$ cat config.mk
export PLATFORM = ihp-sg13g2
export DESIGN_NAME = aap_fetch_unit_flat
export DESIGN_NICKNAME = d
export VERILOG_FILES = /design/src/rtl/aap_fetch_pkg.sv /design/src/rtl/aap_fetch_unit_if.sv /design/src/rtl/aap_fetch_unit.sv /design/src/flat_wrapper.sv
export SDC_FILE = /design/constraint.sdc
export NUM_CORES = 1
export LEC_CHECK = 0
export BUFFER_PORTS_ARGS = -buffer_cell sg13g2_buf_2
export CORE_UTILIZATION = 55
export CTS_CLUSTER_DIAMETER = 200
export CTS_CLUSTER_SIZE = 4
export DETAILED_ROUTE_END_ITERATION = 8
export PLACE_DENSITY = 0.79
export RECOVER_POWER = 25
export SLEW_MARGIN = 25
export SYNTH_ARGS = -nofsm -noshare
export SYNTH_HDL_FRONTEND = slang
export SYNTH_SLANG_ARGS = --single-unit
$ cat constraint.sdc
create_clock -name CLOCK_50 -period 1.7 [get_ports CLOCK_50]
set_input_delay 0.17 -clock CLOCK_50 [delete_from_list [all_inputs] [get_ports CLOCK_50]]
set_output_delay 0.17 -clock CLOCK_50 [all_outputs]
set_load 0.01 [all_outputs]
$ cat src/rtl/aap_fetch_pkg.sv
`default_nettype none
// ----------------------------------------------------------------------------
// aap_fetch_pkg : shared types and constants for the AAP instruction fetch unit
// Rev 1.0
// ----------------------------------------------------------------------------
package aap_fetch_pkg;

  typedef enum logic [1:0] {
    ISSUE_LO = 2'd0,
    WAIT_LO  = 2'd1,
    WAIT_HI  = 2'd2,
    OUT      = 2'd3
  } fetch_state_t;

  localparam int          DEFAULT_PC_W     = 24;
  localparam int unsigned DEFAULT_RESET_PC = 0;
  localparam int          IS32_BIT         = 15;

endpackage
`default_nettype wire

$ cat src/rtl/aap_fetch_unit_if.sv
`default_nettype none
// ----------------------------------------------------------------------------
// aap_fetch_unit_if : instruction-memory read bus plus decoder handshake
// Rev 1.0
// ----------------------------------------------------------------------------
interface aap_fetch_unit_if
  import aap_fetch_pkg::*;
#(
  parameter int PC_W = DEFAULT_PC_W
);

  logic            imem_rd_en;
  logic [PC_W-1:0] imem_addr;
  logic [15:0]     imem_rdata;
  logic            instr_valid;
  logic            instr_ready;
  logic [31:0]     instr_word;
  logic            instr_is32;
  logic [PC_W-1:0] instr_pc;

  // master: the fetch unit; slave: memory + decoder side
  modport master (
    output imem_rd_en, imem_addr,
    input  imem_rdata,
    output instr_valid, instr_word, instr_is32, instr_pc,
    input  instr_ready
  );

  modport slave (
    input  imem_rd_en, imem_addr,
    output imem_rdata,
    input  instr_valid, instr_word, instr_is32, instr_pc,
    output instr_ready
  );

endinterface
`default_nettype wire

$ cat src/rtl/aap_fetch_unit.sv
`default_nettype none
// ----------------------------------------------------------------------------
// aap_fetch_unit : tick-enabled fetch of 16/32-bit instructions for the decoder
// Rev 1.0
// ----------------------------------------------------------------------------
module aap_fetch_unit
  import aap_fetch_pkg::*;
#(
  parameter int          PC_W     = DEFAULT_PC_W,
  parameter int unsigned RESET_PC = DEFAULT_RESET_PC,
  parameter int          CNT_W    = 16
) (
  input  logic               CLOCK_50,
  input  logic               reset,
  input  logic               tick,
  input  logic               halt,
  input  logic               redirect_valid,
  input  logic [PC_W-1:0]    redirect_pc,
  aap_fetch_unit_if.master   bus,
  output logic [CNT_W-1:0]   instr_count
);

  fetch_state_t     state, state_n;
  logic [PC_W-1:0]  pc, pc_n;
  logic [15:0]      lo, lo_n;
  logic             rd_en, rd_en_n;
  logic [PC_W-1:0]  addr, addr_n;
  logic             valid, valid_n;
  logic [31:0]      word, word_n;
  logic             is32, is32_n;
  logic [PC_W-1:0]  ipc, ipc_n;
  logic [CNT_W-1:0] count, count_n;

  always_ff @(posedge CLOCK_50) begin
    if (reset) begin
      state <= ISSUE_LO;
      pc    <= PC_W'(RESET_PC);
      lo    <= '0;
      rd_en <= 1'b0;
      addr  <= '0;
      valid <= 1'b0;
      word  <= '0;
      is32  <= 1'b0;
      ipc   <= '0;
      count <= '0;
    end else begin
      state <= state_n;
      pc    <= pc_n;
      lo    <= lo_n;
      rd_en <= rd_en_n;
      addr  <= addr_n;
      valid <= valid_n;
      word  <= word_n;
      is32  <= is32_n;
      ipc   <= ipc_n;
      count <= count_n;
    end
  end

  always_comb begin
    state_n = state;
    pc_n    = pc;
    lo_n    = lo;
    rd_en_n = 1'b0;   // read strobe is a single-cycle pulse
    addr_n  = addr;
    valid_n = valid;
    word_n  = word;
    is32_n  = is32;
    ipc_n   = ipc;
    count_n = count;

    if (tick) begin
      if (redirect_valid) begin
        // Returning to ISSUE_LO drops any read still in flight
        pc_n    = redirect_pc;
        state_n = ISSUE_LO;
        valid_n = 1'b0;
      end else begin
        case (state)
          ISSUE_LO: begin
            if (!halt) begin
              rd_en_n = 1'b1;
              addr_n  = pc;
              state_n = WAIT_LO;
            end
          end
          WAIT_LO: begin
            lo_n = bus.imem_rdata;
            if (bus.imem_rdata[IS32_BIT]) begin
              rd_en_n = 1'b1;
              addr_n  = pc + PC_W'(1);
              state_n = WAIT_HI;
            end else begin
              word_n  = {16'h0000, bus.imem_rdata};
              is32_n  = 1'b0;
              valid_n = 1'b1;
              ipc_n   = pc;
              state_n = OUT;
            end
          end
          WAIT_HI: begin
            word_n  = {bus.imem_rdata, lo};
            is32_n  = 1'b1;
            valid_n = 1'b1;
            ipc_n   = pc;
            state_n = OUT;
          end
          OUT: begin
            if (bus.instr_ready) begin
              valid_n = 1'b0;
              pc_n    = pc + (is32 ? PC_W'(2) : PC_W'(1));
              count_n = count + CNT_W'(1);
              state_n = ISSUE_LO;
            end
          end
          default: state_n = ISSUE_LO;
        endcase
      end
    end
  end

  assign bus.imem_rd_en  = rd_en;
  assign bus.imem_addr   = addr;
  assign bus.instr_valid = valid;
  assign bus.instr_word  = word;
  assign bus.instr_is32  = is32;
  assign bus.instr_pc    = ipc;
  assign instr_count     = count;

endmodule
`default_nettype wire

$ cat src/flat_wrapper.sv
// flat-port wrapper written by rule: the top's interface ports become plain ports
module aap_fetch_unit_flat import aap_fetch_pkg::*;
#(
  parameter int          PC_W     = DEFAULT_PC_W,
  parameter int unsigned RESET_PC = DEFAULT_RESET_PC,
  parameter int          CNT_W    = 16
)
  (CLOCK_50, reset, tick, halt, redirect_valid, redirect_pc, instr_count, bus_imem_rd_en, bus_imem_addr, bus_imem_rdata, bus_instr_valid, bus_instr_word, bus_instr_is32, bus_instr_pc, bus_instr_ready);
  aap_fetch_unit_if #(.PC_W(PC_W)) bus_i ();
  input  logic CLOCK_50;
  input  logic reset;
  input  logic tick;
  input  logic halt;
  input  logic redirect_valid;
  input  logic [PC_W-1:0] redirect_pc;
  output logic [CNT_W-1:0] instr_count;
  output wire logic [$bits(bus_i.imem_rd_en)-1:0] bus_imem_rd_en;
  output wire logic [$bits(bus_i.imem_addr)-1:0] bus_imem_addr;
  input wire logic [$bits(bus_i.imem_rdata)-1:0] bus_imem_rdata;
  output wire logic [$bits(bus_i.instr_valid)-1:0] bus_instr_valid;
  output wire logic [$bits(bus_i.instr_word)-1:0] bus_instr_word;
  output wire logic [$bits(bus_i.instr_is32)-1:0] bus_instr_is32;
  output wire logic [$bits(bus_i.instr_pc)-1:0] bus_instr_pc;
  input wire logic [$bits(bus_i.instr_ready)-1:0] bus_instr_ready;
  assign bus_imem_rd_en = bus_i.imem_rd_en;
  assign bus_imem_addr = bus_i.imem_addr;
  assign bus_i.imem_rdata = bus_imem_rdata;
  assign bus_instr_valid = bus_i.instr_valid;
  assign bus_instr_word = bus_i.instr_word;
  assign bus_instr_is32 = bus_i.instr_is32;
  assign bus_instr_pc = bus_i.instr_pc;
  assign bus_i.instr_ready = bus_instr_ready;
  aap_fetch_unit #(.PC_W(PC_W), .RESET_PC(RESET_PC), .CNT_W(CNT_W)) u_core (.CLOCK_50(CLOCK_50), .reset(reset), .tick(tick), .halt(halt), .redirect_valid(redirect_valid), .redirect_pc(redirect_pc), .bus(bus_i), .instr_count(instr_count));
endmodule
Word level (Yosys, flattened, before mapping). Index checks and enable logic that the tools add are counted. Widths: inputs -> output; s select.

Flip-flop bits (word level): 141. Input port bits: 46. Output and inout bits: 99. Logic and storage cells: 63.

$add $sub $neg: 3. Eq/ne operators: 9. Mux-type cells: 25. Bitwise gates (word level): 2. Reduce and logical (&&, ||, !) cells: 14.

Operators with widths (count): $mux 24 (6); $pmux 24 s2 (2); $pmux 32 s2 (1); $mux 32 (1); $add 24x1->24 const B (1); $add 24x24->24 (1); $add 16x1->16 const B (1); $reduce_and 4->1 (3); $ne 3x3->1 const B (3); $reduce_and 3->1 (3); $mux 2 (4); $pmux 2 s4 (1); $reduce_bool 2->1 (4); $mux 1 (7); $ne 2x2->1 const B (3); $reduce_and 5->1 (1); $eq 2x2->1 const B (2); $pmux 1 s2 (2); $reduce_bool 4->1 (1); $pmux 1 s3 (1); $reduce_or 3->1 (1); $eq 2x1->1 const B (1); $logic_not 2->1 (1); $not 1->1 (2).

Logic depth before layout (Yosys ltp). Gate-level depths: netlist of run 1.

Word-level depth: 5. Gate-level depth with buffers: 10. Gate-level depth less buffers: 5.

Least setup slack after synthesis of run 1. Ideal clock, no wire load.

Path kind: reg2reg. Start point: reg u_core.state[1]. End point: reg u_core.addr[15] (netlist: u_core.bus.imem_addr[15]). Library setup time: 0.122 ns. Data arrival time: 1.150 ns. Data required time: 1.578 ns. Path slack: 0.428 ns. Stages on the path, launching flop included: 8. Path buffers: 2. Period minus slack after synthesis: 1.272 ns. Cells stage by stage: dfrbpq_1 > buf_16 > nand3b_1 > buf_4 > nor4_2 > nand4_1 > xor2_1 > a21oi_2.

Word-level cells in the longest chain between the ends: 3.

RTL lines: start: declaration (RTL line aap_fetch_unit.sv:23) `fetch_state_t state, state_n;`; start signal: assignment (RTL line aap_fetch_unit.sv:47) `state <= state_n;`; $eq 2x1->1 or $logic_not 2->1 (tied branches) (RTL line aap_fetch_unit.sv:79) `case (state)`; $ne 2x2->1 (no source line) or $reduce_bool 2->1 (tied branches); $reduce_and 5->1 (no source line); end signal: assignment (RTL line aap_fetch_unit.sv:51) `addr <= addr_n;`; end: declaration (RTL line aap_fetch_unit.sv:27) `logic [PC_W-1:0] addr, addr_n;`.

Parallel ways exist; a longest one is shown, timed or not. A chain may end at the register's enable or synchronous reset.

Worst setup path in the final report of run 1.
Start point: reg u_core.state[0]. End point: reg u_core.count[7] (netlist: u_core.instr_count[7]).

Word-level cells in the longest chain between the ends: 2.

RTL lines: $eq 2x2->1 (RTL line aap_fetch_unit.sv:79); $reduce_and 4->1 (no source line); end signal: assignment (RTL line aap_fetch_unit.sv:56) `count <= count_n;`; end: declaration (RTL line aap_fetch_unit.sv:32) `logic [CNT_W-1:0] count, count_n;`.

Every way passes these cells.

==> results of run 1 <==
==> synthesized netlist by cell type, drive strengths merged (5+ instances only) <==
library cell and instances:
o21ai 59, or2 6, and2 16, a22oi 24, nand2 103, nor2 97, mux2 17, xor2 20
xnor2 17, and3 8, a21oi 80, nand2b 5, buf 90, nor2b 9, nor3 38, nand3 16
inv 15, and4 5, dfrbpq 141, nor4 14, a21o 5, nand4 20, a221oi 12
==> worst max path at each step <==
stage	cells after the start	endpoint
floorplan	7	u_core.bus.imem_addr[15]$_SDFFE_PP0P_
finish	7	u_core.instr_count[7]$_SDFFE_PP0P_
CTS	8	u_core.bus.instr_pc[21]$_SDFFE_PP0P_
detailed placement	8	u_core.bus.instr_pc[20]$_SDFFE_PP0P_
global placement	8	u_core.bus.instr_pc[20]$_SDFFE_PP0P_
global route	7	u_core.instr_count[8]$_SDFFE_PP0P_
==> what timing repair did <==
item,in CTS,in global routing
setup buffers,0,2
endpoints found under the setup margin,0,1
hold endpoints to repair,19,0
resized for setup,0,0
hold buffers,16,0
==> kinds of logic (layout without fill, tap and decap cells) <==
family | Yosys count | count (layout) | synth area share, %
other | 1 | 141 | 0.05412
and+or+nand+nor | 344 | 344 | 22.00
muxes | 17 | 17 | 2.300
xor gates and xnor gates | 37 | 37 | 4.005
DFF | 141 | 141 | 51.51
buffers and inverters | 105 | 335 | 6.900
AOI/OAI and AO/OA | 180 | 180 | 13.24
==> cell type report <==
class	instances	area, sq um	area share, %
inverters	15	81.65	0.4706
flip-flops and latches	141	6907	39.81
repair buffers	258	2190	12.62
tie cells	141	1023	5.898
multi-input cells	578	5572	32.12
clock inverters	13	70.76	0.4079
clock buffers	49	1504	8.670
==> report_power, final <==
group	internal, mW	total, mW	switching [mW]
clock network	2.81	4.02	1.21
registers	4.59	4.63	0.0419
logic	0.157	0.405	0.248
==> registers in the layout, indices dropped and copies added, names as in the netlist <==
name / count
u_core.bus.instr_word: 32
u_core.bus.imem_addr: 24
u_core.bus.instr_pc: 24
u_core.pc: 24
u_core.instr_count: 16
u_core.lo: 16
u_core.state: 2
u_core.bus.imem_rd_en: 1
u_core.bus.instr_is32: 1
u_core.bus.instr_valid: 1
==> critical path: stages (launching register included) <==
cell and delay (ns):
dfrbpq_1 0.24, buf_1 0.18, nand3_1 0.17, nor4_2 0.34, buf_1 0.21, nand3_1 0.11, xor2_1 0.11, nor2_1 0.05
==> routing by layer <==
metal | up-vias | GRT usage (%) | share of wire [%]
Metal4 | 0 | 0.1462 | 4.2
Metal1 | 3533 | - | -
Metal5 | - | 0 | 0
Metal3 | 236 | 16.08 | 42
Metal2 | 3107 | 29.12 | 54
==> results.sh, run 1 <==
export IMPL_status="finished with violations"
export IMPL_violations="max-fanout violations"
export IMPL_r2r_start="u_core.state[0]$_SDFFE_PP0P_"
export IMPL_drv_fanout=1
export IMPL_layout_nets=1230
export IMPL_cp_data_required_time_ns=1.95
export IMPL_end_kind="flip-flop"
export IMPL_rsz0062_at_grt="false"
export IMPL_grt_usage_pct=10.98
export IMPL_syn_area_per_cell_sq_um=16.26
export IMPL_hold_ws_ns=0.02503
export IMPL_grt_pass1_vias=6855
export IMPL_wl_metal4_microns=1275
export IMPL_finalWirelength_microns=30040
export IMPL_synthDistinctLibCells=33
export IMPL_start_util_pct=57.04
export IMPL_hold_viol_final=0
export IMPL_dieArea_sq_mm=0.03654
export IMPL_drtAntennaViolNets=0
export IMPL_cts_sinks=141
export IMPL_fill_cells=1107
export IMPL_wl_per_cell_microns=25.14
export IMPL_layout_commonest_cell="buf_1"
export IMPL_reg2reg_slack_ns=0.16
export IMPL_firstDrtPassIters=5
export IMPL_fin_setup_tns_ns=0
export IMPL_path_class="reg -> reg"
export IMPL_num_antenna_cells=0
export IMPL_drt_metal2_wl_microns=16220
export IMPL_taps=0
export IMPL_final_cell_count_no_fill=1195
export IMPL_fmax_mhz=648.4
export IMPL_postLayoutCellArea_sq_mm=0.01735
export IMPL_grt_max_degree=17
export IMPL_drt_iter0_drc=350
export IMPL_viasPerCell=5.754
export IMPL_clock_path_buffers=3
export IMPL_holdCritPathClass="in -> reg"
export IMPL_route_detailed_drc=0
export IMPL_final_setup_worst_slack_ns=0.1577
export IMPL_ir_drop_v=0.01278
export IMPL_placed_area_sq_mm=0.01560
export IMPL_vias=6876
export IMPL_drv_cap=0
export IMPL_worst_pin_slew_ns=0.3741
export IMPL_report_final_setup_viol=0
export IMPL_ys_warn_count=1
export IMPL_dieHeight_microns=191.2
export IMPL_fin_skew_ns=0.004174
export IMPL_hpwl_microns=23230
export IMPL_synthToLayoutAreaGrowth_pct=29.36
export IMPL_cp_arrival_ns=1.79
export IMPL_final_cell_mix="buf_1 (150), dfrbpq_1 (141), tiehi (141)"
export IMPL_grt_pass1_wl_microns=46480
export IMPL_fin_crit_sh_pct=90.72
export IMPL_h_tree_depth=5
export IMPL_synth_top_flop_cell="dfrbpq_1"
export IMPL_cts_root_buf="buf_8"
export IMPL_ys_seq_area_share_pct=51.51
export IMPL_cts_tree="done"
export IMPL_r2r_end="u_core.instr_count[7]$_SDFFE_PP0P_"
export IMPL_cts_reportedPaths_clkPinSlew_ns=0.03
export IMPL_grt_antenna_before_repair=0
export IMPL_numPlacedInstances=1115
export IMPL_io_pins=145
export IMPL_relSlewSlack_pct=85.08
export IMPL_core_region_area_sq_mm=0.02351
export IMPL_dr_wl_metal3_microns=12540
export IMPL_synth_top_area_cell="dfrbpq_1"
export IMPL_hold_end="u_core.pc[8]$_SDFFE_PP0P_"
export IMPL_min_from="redirect_pc[8]"
export IMPL_syn_area_sq_mm=0.01341
export IMPL_power_density_mw_per_mm2=521.9
export IMPL_layout_min_cycle_time_ns=1.542
export IMPL_gp_congestion=0.5143
export IMPL_start_kind="flip-flop"
export IMPL_pre_cts_slack_ns=0.1917
export IMPL_crit_start="u_core.state[0]$_SDFFE_PP0P_"
export IMPL_power_leakage_nw=483.8
export IMPL_crit_fanout=8
export IMPL_synth_top_area_share_pct=51.51
export IMPL_die_w_microns=191.2
export IMPL_clk_latency_ns=0.37
export IMPL_drive_gt1_share_pct=12.38
export IMPL_slew_violations=0
export IMPL_cts_buffers=49
export IMPL_synthCells=825
export IMPL_synth_seq_cells=141
export IMPL_whs_path_depth=3
export IMPL_finalPower_mw=9.055
export IMPL_r2r_cells=7
export IMPL_fin_util_pct=73.78
export IMPL_gr_total_overflow=0
export IMPL_row_count=40
export IMPL_synth_area_leaders="dfrbpq_1 (52%), nand2_1 (5.6%), nor2_1 (5.2%), a21oi_1 (5.2%), o21ai_1 (4.0%)"
export IMPL_numPortBuffers=144
(Power assumes the default switching activity.)
==> inputs of run 2 (changes only) <==
--- a/config.mk
+++ b/config.mk
@@ -6,11 +6,12 @@
 export NUM_CORES = 1
 export LEC_CHECK = 0
 export BUFFER_PORTS_ARGS = -buffer_cell sg13g2_buf_2
-export CORE_UTILIZATION = 55
+export CORE_UTILIZATION = 56
+export CTS_BUF_LIST = sg13g2_buf_16
 export CTS_CLUSTER_DIAMETER = 200
 export CTS_CLUSTER_SIZE = 4
 export DETAILED_ROUTE_END_ITERATION = 8
-export PLACE_DENSITY = 0.79
+export PLACE_DENSITY = 0.81
 export RECOVER_POWER = 25
 export SLEW_MARGIN = 25
 export SYNTH_ARGS = -nofsm -noshare
==> run 2 against run 1 <==
Highest routed layer is now Metal5. Hold slack gained 0.054 ns. Largest cell class unchanged. Wire length shrank 0.69%. Design area grew 2.7%. Critical path depth shrank 2. The run still ends with max-fanout violations unresolved. Critical endpoint is now u_core.pc[22]$_SDFFE_PP0P_.
==> results.sh, run 2 (same netlist as run 1, synthesis figures left out) <==
export IMPL_status="finished with violations"
export IMPL_violations="max-fanout violations"
export IMPL_hold_end="u_core.lo[4]$_SDFFE_PP0P_"
export IMPL_firstDrtPassIters=5
export IMPL_hold_viol_final=0
export IMPL_drv_cap=0
export IMPL_path_buf_inv=0
export IMPL_relSlewSlack_pct=84.42
export IMPL_io_pins=145
export IMPL_layout_nets=1212
export IMPL_clock_path_buffers=3
export IMPL_critical_path_max_stage_delay_ns=0.35
export IMPL_h_tree_depth=5
export IMPL_reg2reg_slack_ns=0.18
export IMPL_r2r_end="u_core.pc[22]$_SDFFE_PP0P_"
export IMPL_fin_util_pct=76.46
export IMPL_finalWirelength_microns=29830
export IMPL_post_cts_setup_buffers=0
export IMPL_row_count=40
export IMPL_worst_pin_slew_ns=0.3905
export IMPL_drtAntennaViolNets=0
export IMPL_core_region_area_sq_mm=0.02330
export IMPL_crit_fanout=7
export IMPL_fin_crit_sh_pct=89.20
export IMPL_grt_pass1_vias=6818
export IMPL_r2r_cells=5
export IMPL_power_density_mw_per_mm2=596.7
export IMPL_fin_skew_ns=0.003065
export IMPL_cp_slowest_cell="nand4_1"
export IMPL_slew_violations=0
export IMPL_grt_max_degree=17
export IMPL_gr_total_overflow=0
export IMPL_final_cell_mix="buf_1 (149), dfrbpq_1 (141), tiehi (141)"
export IMPL_report_final_setup_viol=0
export IMPL_fill_cells=1008
export IMPL_die_w_microns=189.8
export IMPL_num_antenna_cells=0
export IMPL_cp_top_family="simple AND/OR/NAND/NOR gates"
export IMPL_clock_power_share_pct=52.8
export IMPL_cp_data_required_time_ns=1.85
export IMPL_p_comb_share_pct=3.6
export IMPL_holdBufCountCts=0
export IMPL_vias=6863
export IMPL_synthToLayoutAreaGrowth_pct=32.82
export IMPL_route_detailed_drc=0
export IMPL_cp_cell_sequence="nand2_1 -> nor2_1 -> nand4_1 -> nor4_1 -> nor3_1"
export IMPL_grt_usage_pct=11.12
export IMPL_cp_arrival_ns=1.67
export IMPL_clk_latency_ns=0.28
export IMPL_grt_antenna_before_repair=0
export IMPL_dieArea_sq_mm=0.03601
export IMPL_p_int_mw=8.920
export IMPL_swShare_pct=16.08
export IMPL_drive_gt1_share_pct=12.49
export IMPL_r2r_start="u_core.pc[2]$_SDFFE_PP0P_"
export IMPL_viasPerCell=5.831
export IMPL_layout_min_cycle_time_ns=1.516
export IMPL_drv_fanout=1
export IMPL_pwr_share_seq_pct=43.6
export IMPL_cts_sinks=141
export IMPL_drt_iter0_drc=551
export IMPL_wl_per_cell_microns=25.35
export IMPL_cts_buffers=49
export IMPL_ctsResizeCount=0
export IMPL_layout_commonest_cell="buf_1"
export IMPL_path_class="reg -> reg"
export IMPL_start_util_pct=57.57
export IMPL_start_kind="flip-flop"
export IMPL_dieHeight_microns=189.8
export IMPL_numPortBuffers=144
export IMPL_grt_pass1_wl_microns=46200
export IMPL_fin_setup_tns_ns=0
export IMPL_holdCritPathClass="in -> reg"
export IMPL_cts_reportedPaths_clkPinSlew_ns=0.02
export IMPL_taps=0
export IMPL_largest_reg_flops=32
export IMPL_power_leakage_nw=469.3
export IMPL_whs_path_depth=3
export IMPL_min_from="bus_imem_rdata[4]"
export IMPL_ir_drop_v=0.008479
export IMPL_fmax_mhz=659.5
export IMPL_end_kind="flip-flop"
export IMPL_rsz0062_at_grt="false"
export IMPL_power_switching_mw=1.710
export IMPL_gp_congestion=0.5312
export IMPL_hpwl_microns=22700
export IMPL_cts_tree="done"
export IMPL_cts_root_buf="buf_16"
-- run 2: cell count changes in the layout (fill, tap and decap cells not counted) --
cell | before | now
buf_2 | 91 | 89
buf_1 | 150 | 149
buf_16 | 16 | 49
buf_8 | 33 | 2
dlygate4sd3_1 | 16 | 0
buf_4 | 1 | 0
-- run 2: how the worst max path moves through the flow --
stage / start / end / slack (ns) / cells past startpoint
floorplan: u_core.state[1]$_SDFFE_PP0P_ / u_core.bus.imem_addr[15]$_SDFFE_PP0P_ / 0.43 / 7
global placement: tick / u_core.pc[13]$_SDFFE_PP0P_ / 0.28 / 8
detailed placement: u_core.state[1]$_SDFFE_PP0P_ / u_core.instr_count[7]$_SDFFE_PP0P_ / 0.23 / 7
CTS: u_core.state[1]$_SDFFE_PP0P_ / u_core.instr_count[7]$_SDFFE_PP0P_ / 0.23 / 7
global route: u_core.state[1]$_SDFFE_PP0P_ / u_core.instr_count[7]$_SDFFE_PP0P_ / 0.07 / 7
finish: u_core.pc[2]$_SDFFE_PP0P_ / u_core.pc[22]$_SDFFE_PP0P_ / 0.18 / 5
-- run 2: final cells by class --
type                    instances  area, sq um  share of cell area, %
repair buffers                240         1936                  10.87
flip-flops and latches        141         6907                  38.78
multi-input cells             578         5572                  31.28
clock inverters                13        70.76                 0.3972
inverters                      15        81.65                 0.4583
clock buffers                  49         2223                  12.48
tie cells                     141         1023                  5.745
-- run 2: worst min-delay path, cell delays in order --
cell,delay (ns)
buf_2,0.07
nand2_1,0.03
a21oi_1,0.05
-- run 2: power groups by stage --
stage               registers, mW  logic, mW  clock network (mW)
floorplan                    4.65      0.242                   0
global placement             4.66      0.368                   0
detailed placement           4.66      0.373                   0
CTS                          4.63      0.379                5.66
global route                 4.64      0.425                5.81
finish                       4.63      0.382                5.61
-- run 2: stage by stage --
step / instances / hold WS [ns] / power (mW) / area, sq um / worst slack, ns
2_1_floorplan: 965 / 0.2758 / 4.895 / 14430 / 0.4281
3_3_place_gp: 1115 / 0.2819 / 5.030 / 15630 / 0.2791
3_5_place_dp: 1115 / 0.2895 / 5.037 / 15630 / 0.2290
4_1_cts: 1177 / 0.04069 / 10.67 / 17920 / 0.2279
5_1_grt: 1177 / 0.06118 / 10.88 / 17810 / 0.06976
6_report: 1177 / 0.07856 / 10.63 / 17810 / 0.1836
-- run 2: layer usage --
layer,part of all wire [%],global-route usage (%),vias up,wire length (microns)
Metal2,53,29.43,3084,15890
Metal1,-,-,3502,-
Metal5,0.14,0,-,42
Metal3,41,16.34,273,12330
Metal4,5.3,0.1858,4,1573
==> inputs of run 3 (changes only) <==
--- a/config.mk
+++ b/config.mk
@@ -11,7 +11,7 @@
 export CTS_CLUSTER_DIAMETER = 200
 export CTS_CLUSTER_SIZE = 4
 export DETAILED_ROUTE_END_ITERATION = 8
-export PLACE_DENSITY = 0.81
+export PLACE_DENSITY = 0.9
 export RECOVER_POWER = 25
 export SLEW_MARGIN = 25
 export SYNTH_ARGS = -nofsm -noshare
==> run 3 against run 2 <==
The run still ends with max-fanout violations unresolved. Register-to-register slack better by 0.02 ns. Fmax up 1.3%. Die area unchanged. Critical endpoint is now u_core.bus.imem_addr[19]$_SDFFE_PP0P_. Highest routed layer unchanged.
==> results.sh, run 3 (same netlist as run 1, synthesis figures left out) <==
export IMPL_power_density_mw_per_mm2=600.1
export IMPL_report_final_setup_viol=0
export IMPL_clk_latency_ns=0.29
export IMPL_cp_arrival_ns=1.66
export IMPL_firstDrtPassIters=5
export IMPL_fin_skew_ns=0.004952
export IMPL_gr_total_overflow=0
export IMPL_rsz0062_at_grt="false"
export IMPL_layout_min_cycle_time_ns=1.497
export IMPL_critical_path_max_stage_delay_ns=0.22
export IMPL_p_int_mw=8.918
export IMPL_cts_reportedPaths_clkPinSlew_ns=0.02
export IMPL_drt_iter0_drc=491
export IMPL_cts_sinks=141
export IMPL_fill_cells=1017
export IMPL_wl_metal4_microns=2013
export IMPL_cp_depth=7
export IMPL_row_count=40
export IMPL_cp_cell_sequence="buf_1 -> nand4_1 -> nor4_2 -> buf_1 -> nand4_1 -> xor2_1 -> a21oi_2"
export IMPL_grt_pass1_vias=6945
export IMPL_ir_drop_v=0.008165
export IMPL_layout_commonest_cell="buf_1"
export IMPL_num_antenna_cells=0
export IMPL_status="finished with violations"
export IMPL_finalWirelength_microns=30900
export IMPL_cts_root_buf="buf_16"
export IMPL_gp_congestion=0.5234
export IMPL_grt_max_degree=17
export IMPL_holdCritPathClass="in -> reg"
export IMPL_path_class="reg -> reg"
export IMPL_largest_reg_flops=32
export IMPL_grt_antenna_before_repair=0
export IMPL_drt_metal2_wl_microns=16590
export IMPL_final_cell_mix="buf_1 (143), dfrbpq_1 (141), tiehi (141)"
export IMPL_dr_wl_metal3_microns=12230
export IMPL_die_w_microns=189.8
export IMPL_drv_cap=0
export IMPL_power_switching_mw=1.732
export IMPL_reg2reg_slack_ns=0.20
export IMPL_hold_viol_final=0
export IMPL_worst_pin_slew_ns=0.3680
export IMPL_hpwl_microns=23400
export IMPL_cts_tree="done"
export IMPL_grt_pass1_wl_microns=47560
export IMPL_slew_violations=0
export IMPL_dieArea_sq_mm=0.03601
export IMPL_io_pins=145
export IMPL_core_region_area_sq_mm=0.02330
export IMPL_path_buf_inv=2
export IMPL_r2r_cells=7
export IMPL_start_util_pct=57.57
export IMPL_r2r_end="u_core.bus.imem_addr[19]$_SDFFE_PP0P_"
export IMPL_drv_fanout=1
export IMPL_fin_crit_sh_pct=88.05
export IMPL_clock_path_buffers=3
export IMPL_synthToLayoutAreaGrowth_pct=32.32
export IMPL_grt_usage_pct=11.46
export IMPL_ctsResizeCount=0
export IMPL_crit_end="u_core.bus.imem_addr[19]$_SDFFE_PP0P_"
export IMPL_cp_slowest_cell="buf_1"
export IMPL_end_kind="flip-flop"
export IMPL_cp_top_family="simple AND/OR/NAND/NOR gates"
export IMPL_fin_util_pct=76.18
export IMPL_r2r_start="u_core.pc[8]$_SDFFE_PP0P_"
export IMPL_fin_setup_tns_ns=0
export IMPL_cts_buffers=49
export IMPL_fmax_mhz=668.1
export IMPL_relSlewSlack_pct=85.32
export IMPL_dieHeight_microns=189.8
export IMPL_taps=0
export IMPL_drtAntennaViolNets=0
export IMPL_violations="max-fanout violations"
export IMPL_vias=6964
export IMPL_pwr_share_seq_pct=43.5
export IMPL_p_comb_share_pct=3.6
export IMPL_crit_fanout=8
export IMPL_drive_gt1_share_pct=12.55
export IMPL_route_detailed_drc=0
export IMPL_post_cts_setup_buffers=0
export IMPL_holdBufCountCts=0
export IMPL_viasPerCell=5.947
export IMPL_numPortBuffers=144
export IMPL_clock_power_share_pct=52.9
export IMPL_wl_per_cell_microns=26.39
export IMPL_swShare_pct=16.26
export IMPL_power_leakage_nw=468.4
export IMPL_crit_start="u_core.pc[8]$_SDFFE_PP0P_"
export IMPL_h_tree_depth=5
export IMPL_layout_nets=1206
export IMPL_start_kind="flip-flop"
export IMPL_cp_data_required_time_ns=1.86
run 3: cell types whose count changed in the layout (fill, tap and decap cells not counted):
cell   previous run  this run
buf_1           149       143
buf_2            89        90
buf_4             0         1
buf_8             2         0
run 3: worst register-to-register path, stage by stage (launching register included):
cell and delay, ns:
dfrbpq_1 0.18, buf_1 0.15, nand4_1 0.21, nor4_2 0.18
buf_1 0.22, nand4_1 0.20, xor2_1 0.15, a21oi_2 0.08
run 3: cell type report:
class                      count  area [sq um]  area share (%)
multi-input combinational    578          5572           31.40
sequential                   141          6907           38.92
clock buffer                  49          2223           12.52
clock inverter                13         70.76          0.3987
inverter                      15         81.65          0.4601
tie                          141          1023           5.766
timing repair buffer         234          1869           10.53
run 3: worst min path at each step:
stage / startpoint / to / slack [ns] / depth (start not counted)
2_1_floorplan: bus_imem_rdata[0] / u_core.lo[0]$_SDFFE_PP0P_ / 0.28 / 2
3_3_place_gp: u_core.bus.instr_pc[13]$_SDFFE_PP0P_ / u_core.bus.instr_pc[13]$_SDFFE_PP0P_ / 0.28 / 2
3_5_place_dp: u_core.bus.instr_pc[16]$_SDFFE_PP0P_ / u_core.bus.instr_pc[16]$_SDFFE_PP0P_ / 0.29 / 2
4_1_cts: bus_imem_rdata[2] / u_core.lo[2]$_SDFFE_PP0P_ / 0.05 / 3
5_1_grt: bus_imem_rdata[2] / u_core.lo[2]$_SDFFE_PP0P_ / 0.06 / 3
6_report: bus_imem_rdata[2] / u_core.lo[2]$_SDFFE_PP0P_ / 0.08 / 3
run 3: power groups by stage:
| stage | Sequential (mW) | Combinational, mW | Clock [mW] |
|---|---|---|---|
| 2_1_floorplan | 4.65 | 0.242 | 0 |
| 3_3_place_gp | 4.66 | 0.361 | 0 |
| 3_5_place_dp | 4.67 | 0.367 | 0 |
| 4_1_cts | 4.64 | 0.373 | 5.66 |
| 5_1_grt | 4.64 | 0.420 | 5.81 |
| 6_report | 4.64 | 0.380 | 5.63 |
run 3: per-layer routing:
layer | GRT usage (%) | vias up | part of all wire (%)
Metal1 | - | 3474 | -
Metal2 | 31.25 | 3156 | 54
Metal3 | 16.04 | 323 | 40
Metal4 | 0.2973 | 11 | 6.5
Metal5 | 0 | - | 0.21
run 3: metrics by stage:
step	power [mW]	cell area (sq um)	cells	hold slack, ns	setup WS [ns]
2_1_floorplan	4.895	14430	965	0.2758	0.4281
3_3_place_gp	5.023	15560	1109	0.2815	0.2945
3_5_place_dp	5.033	15560	1109	0.2891	0.2526
4_1_cts	10.67	17860	1171	0.05489	0.2017
5_1_grt	10.87	17750	1171	0.05894	0.07390
6_report	10.65	17750	1171	0.07561	0.2031
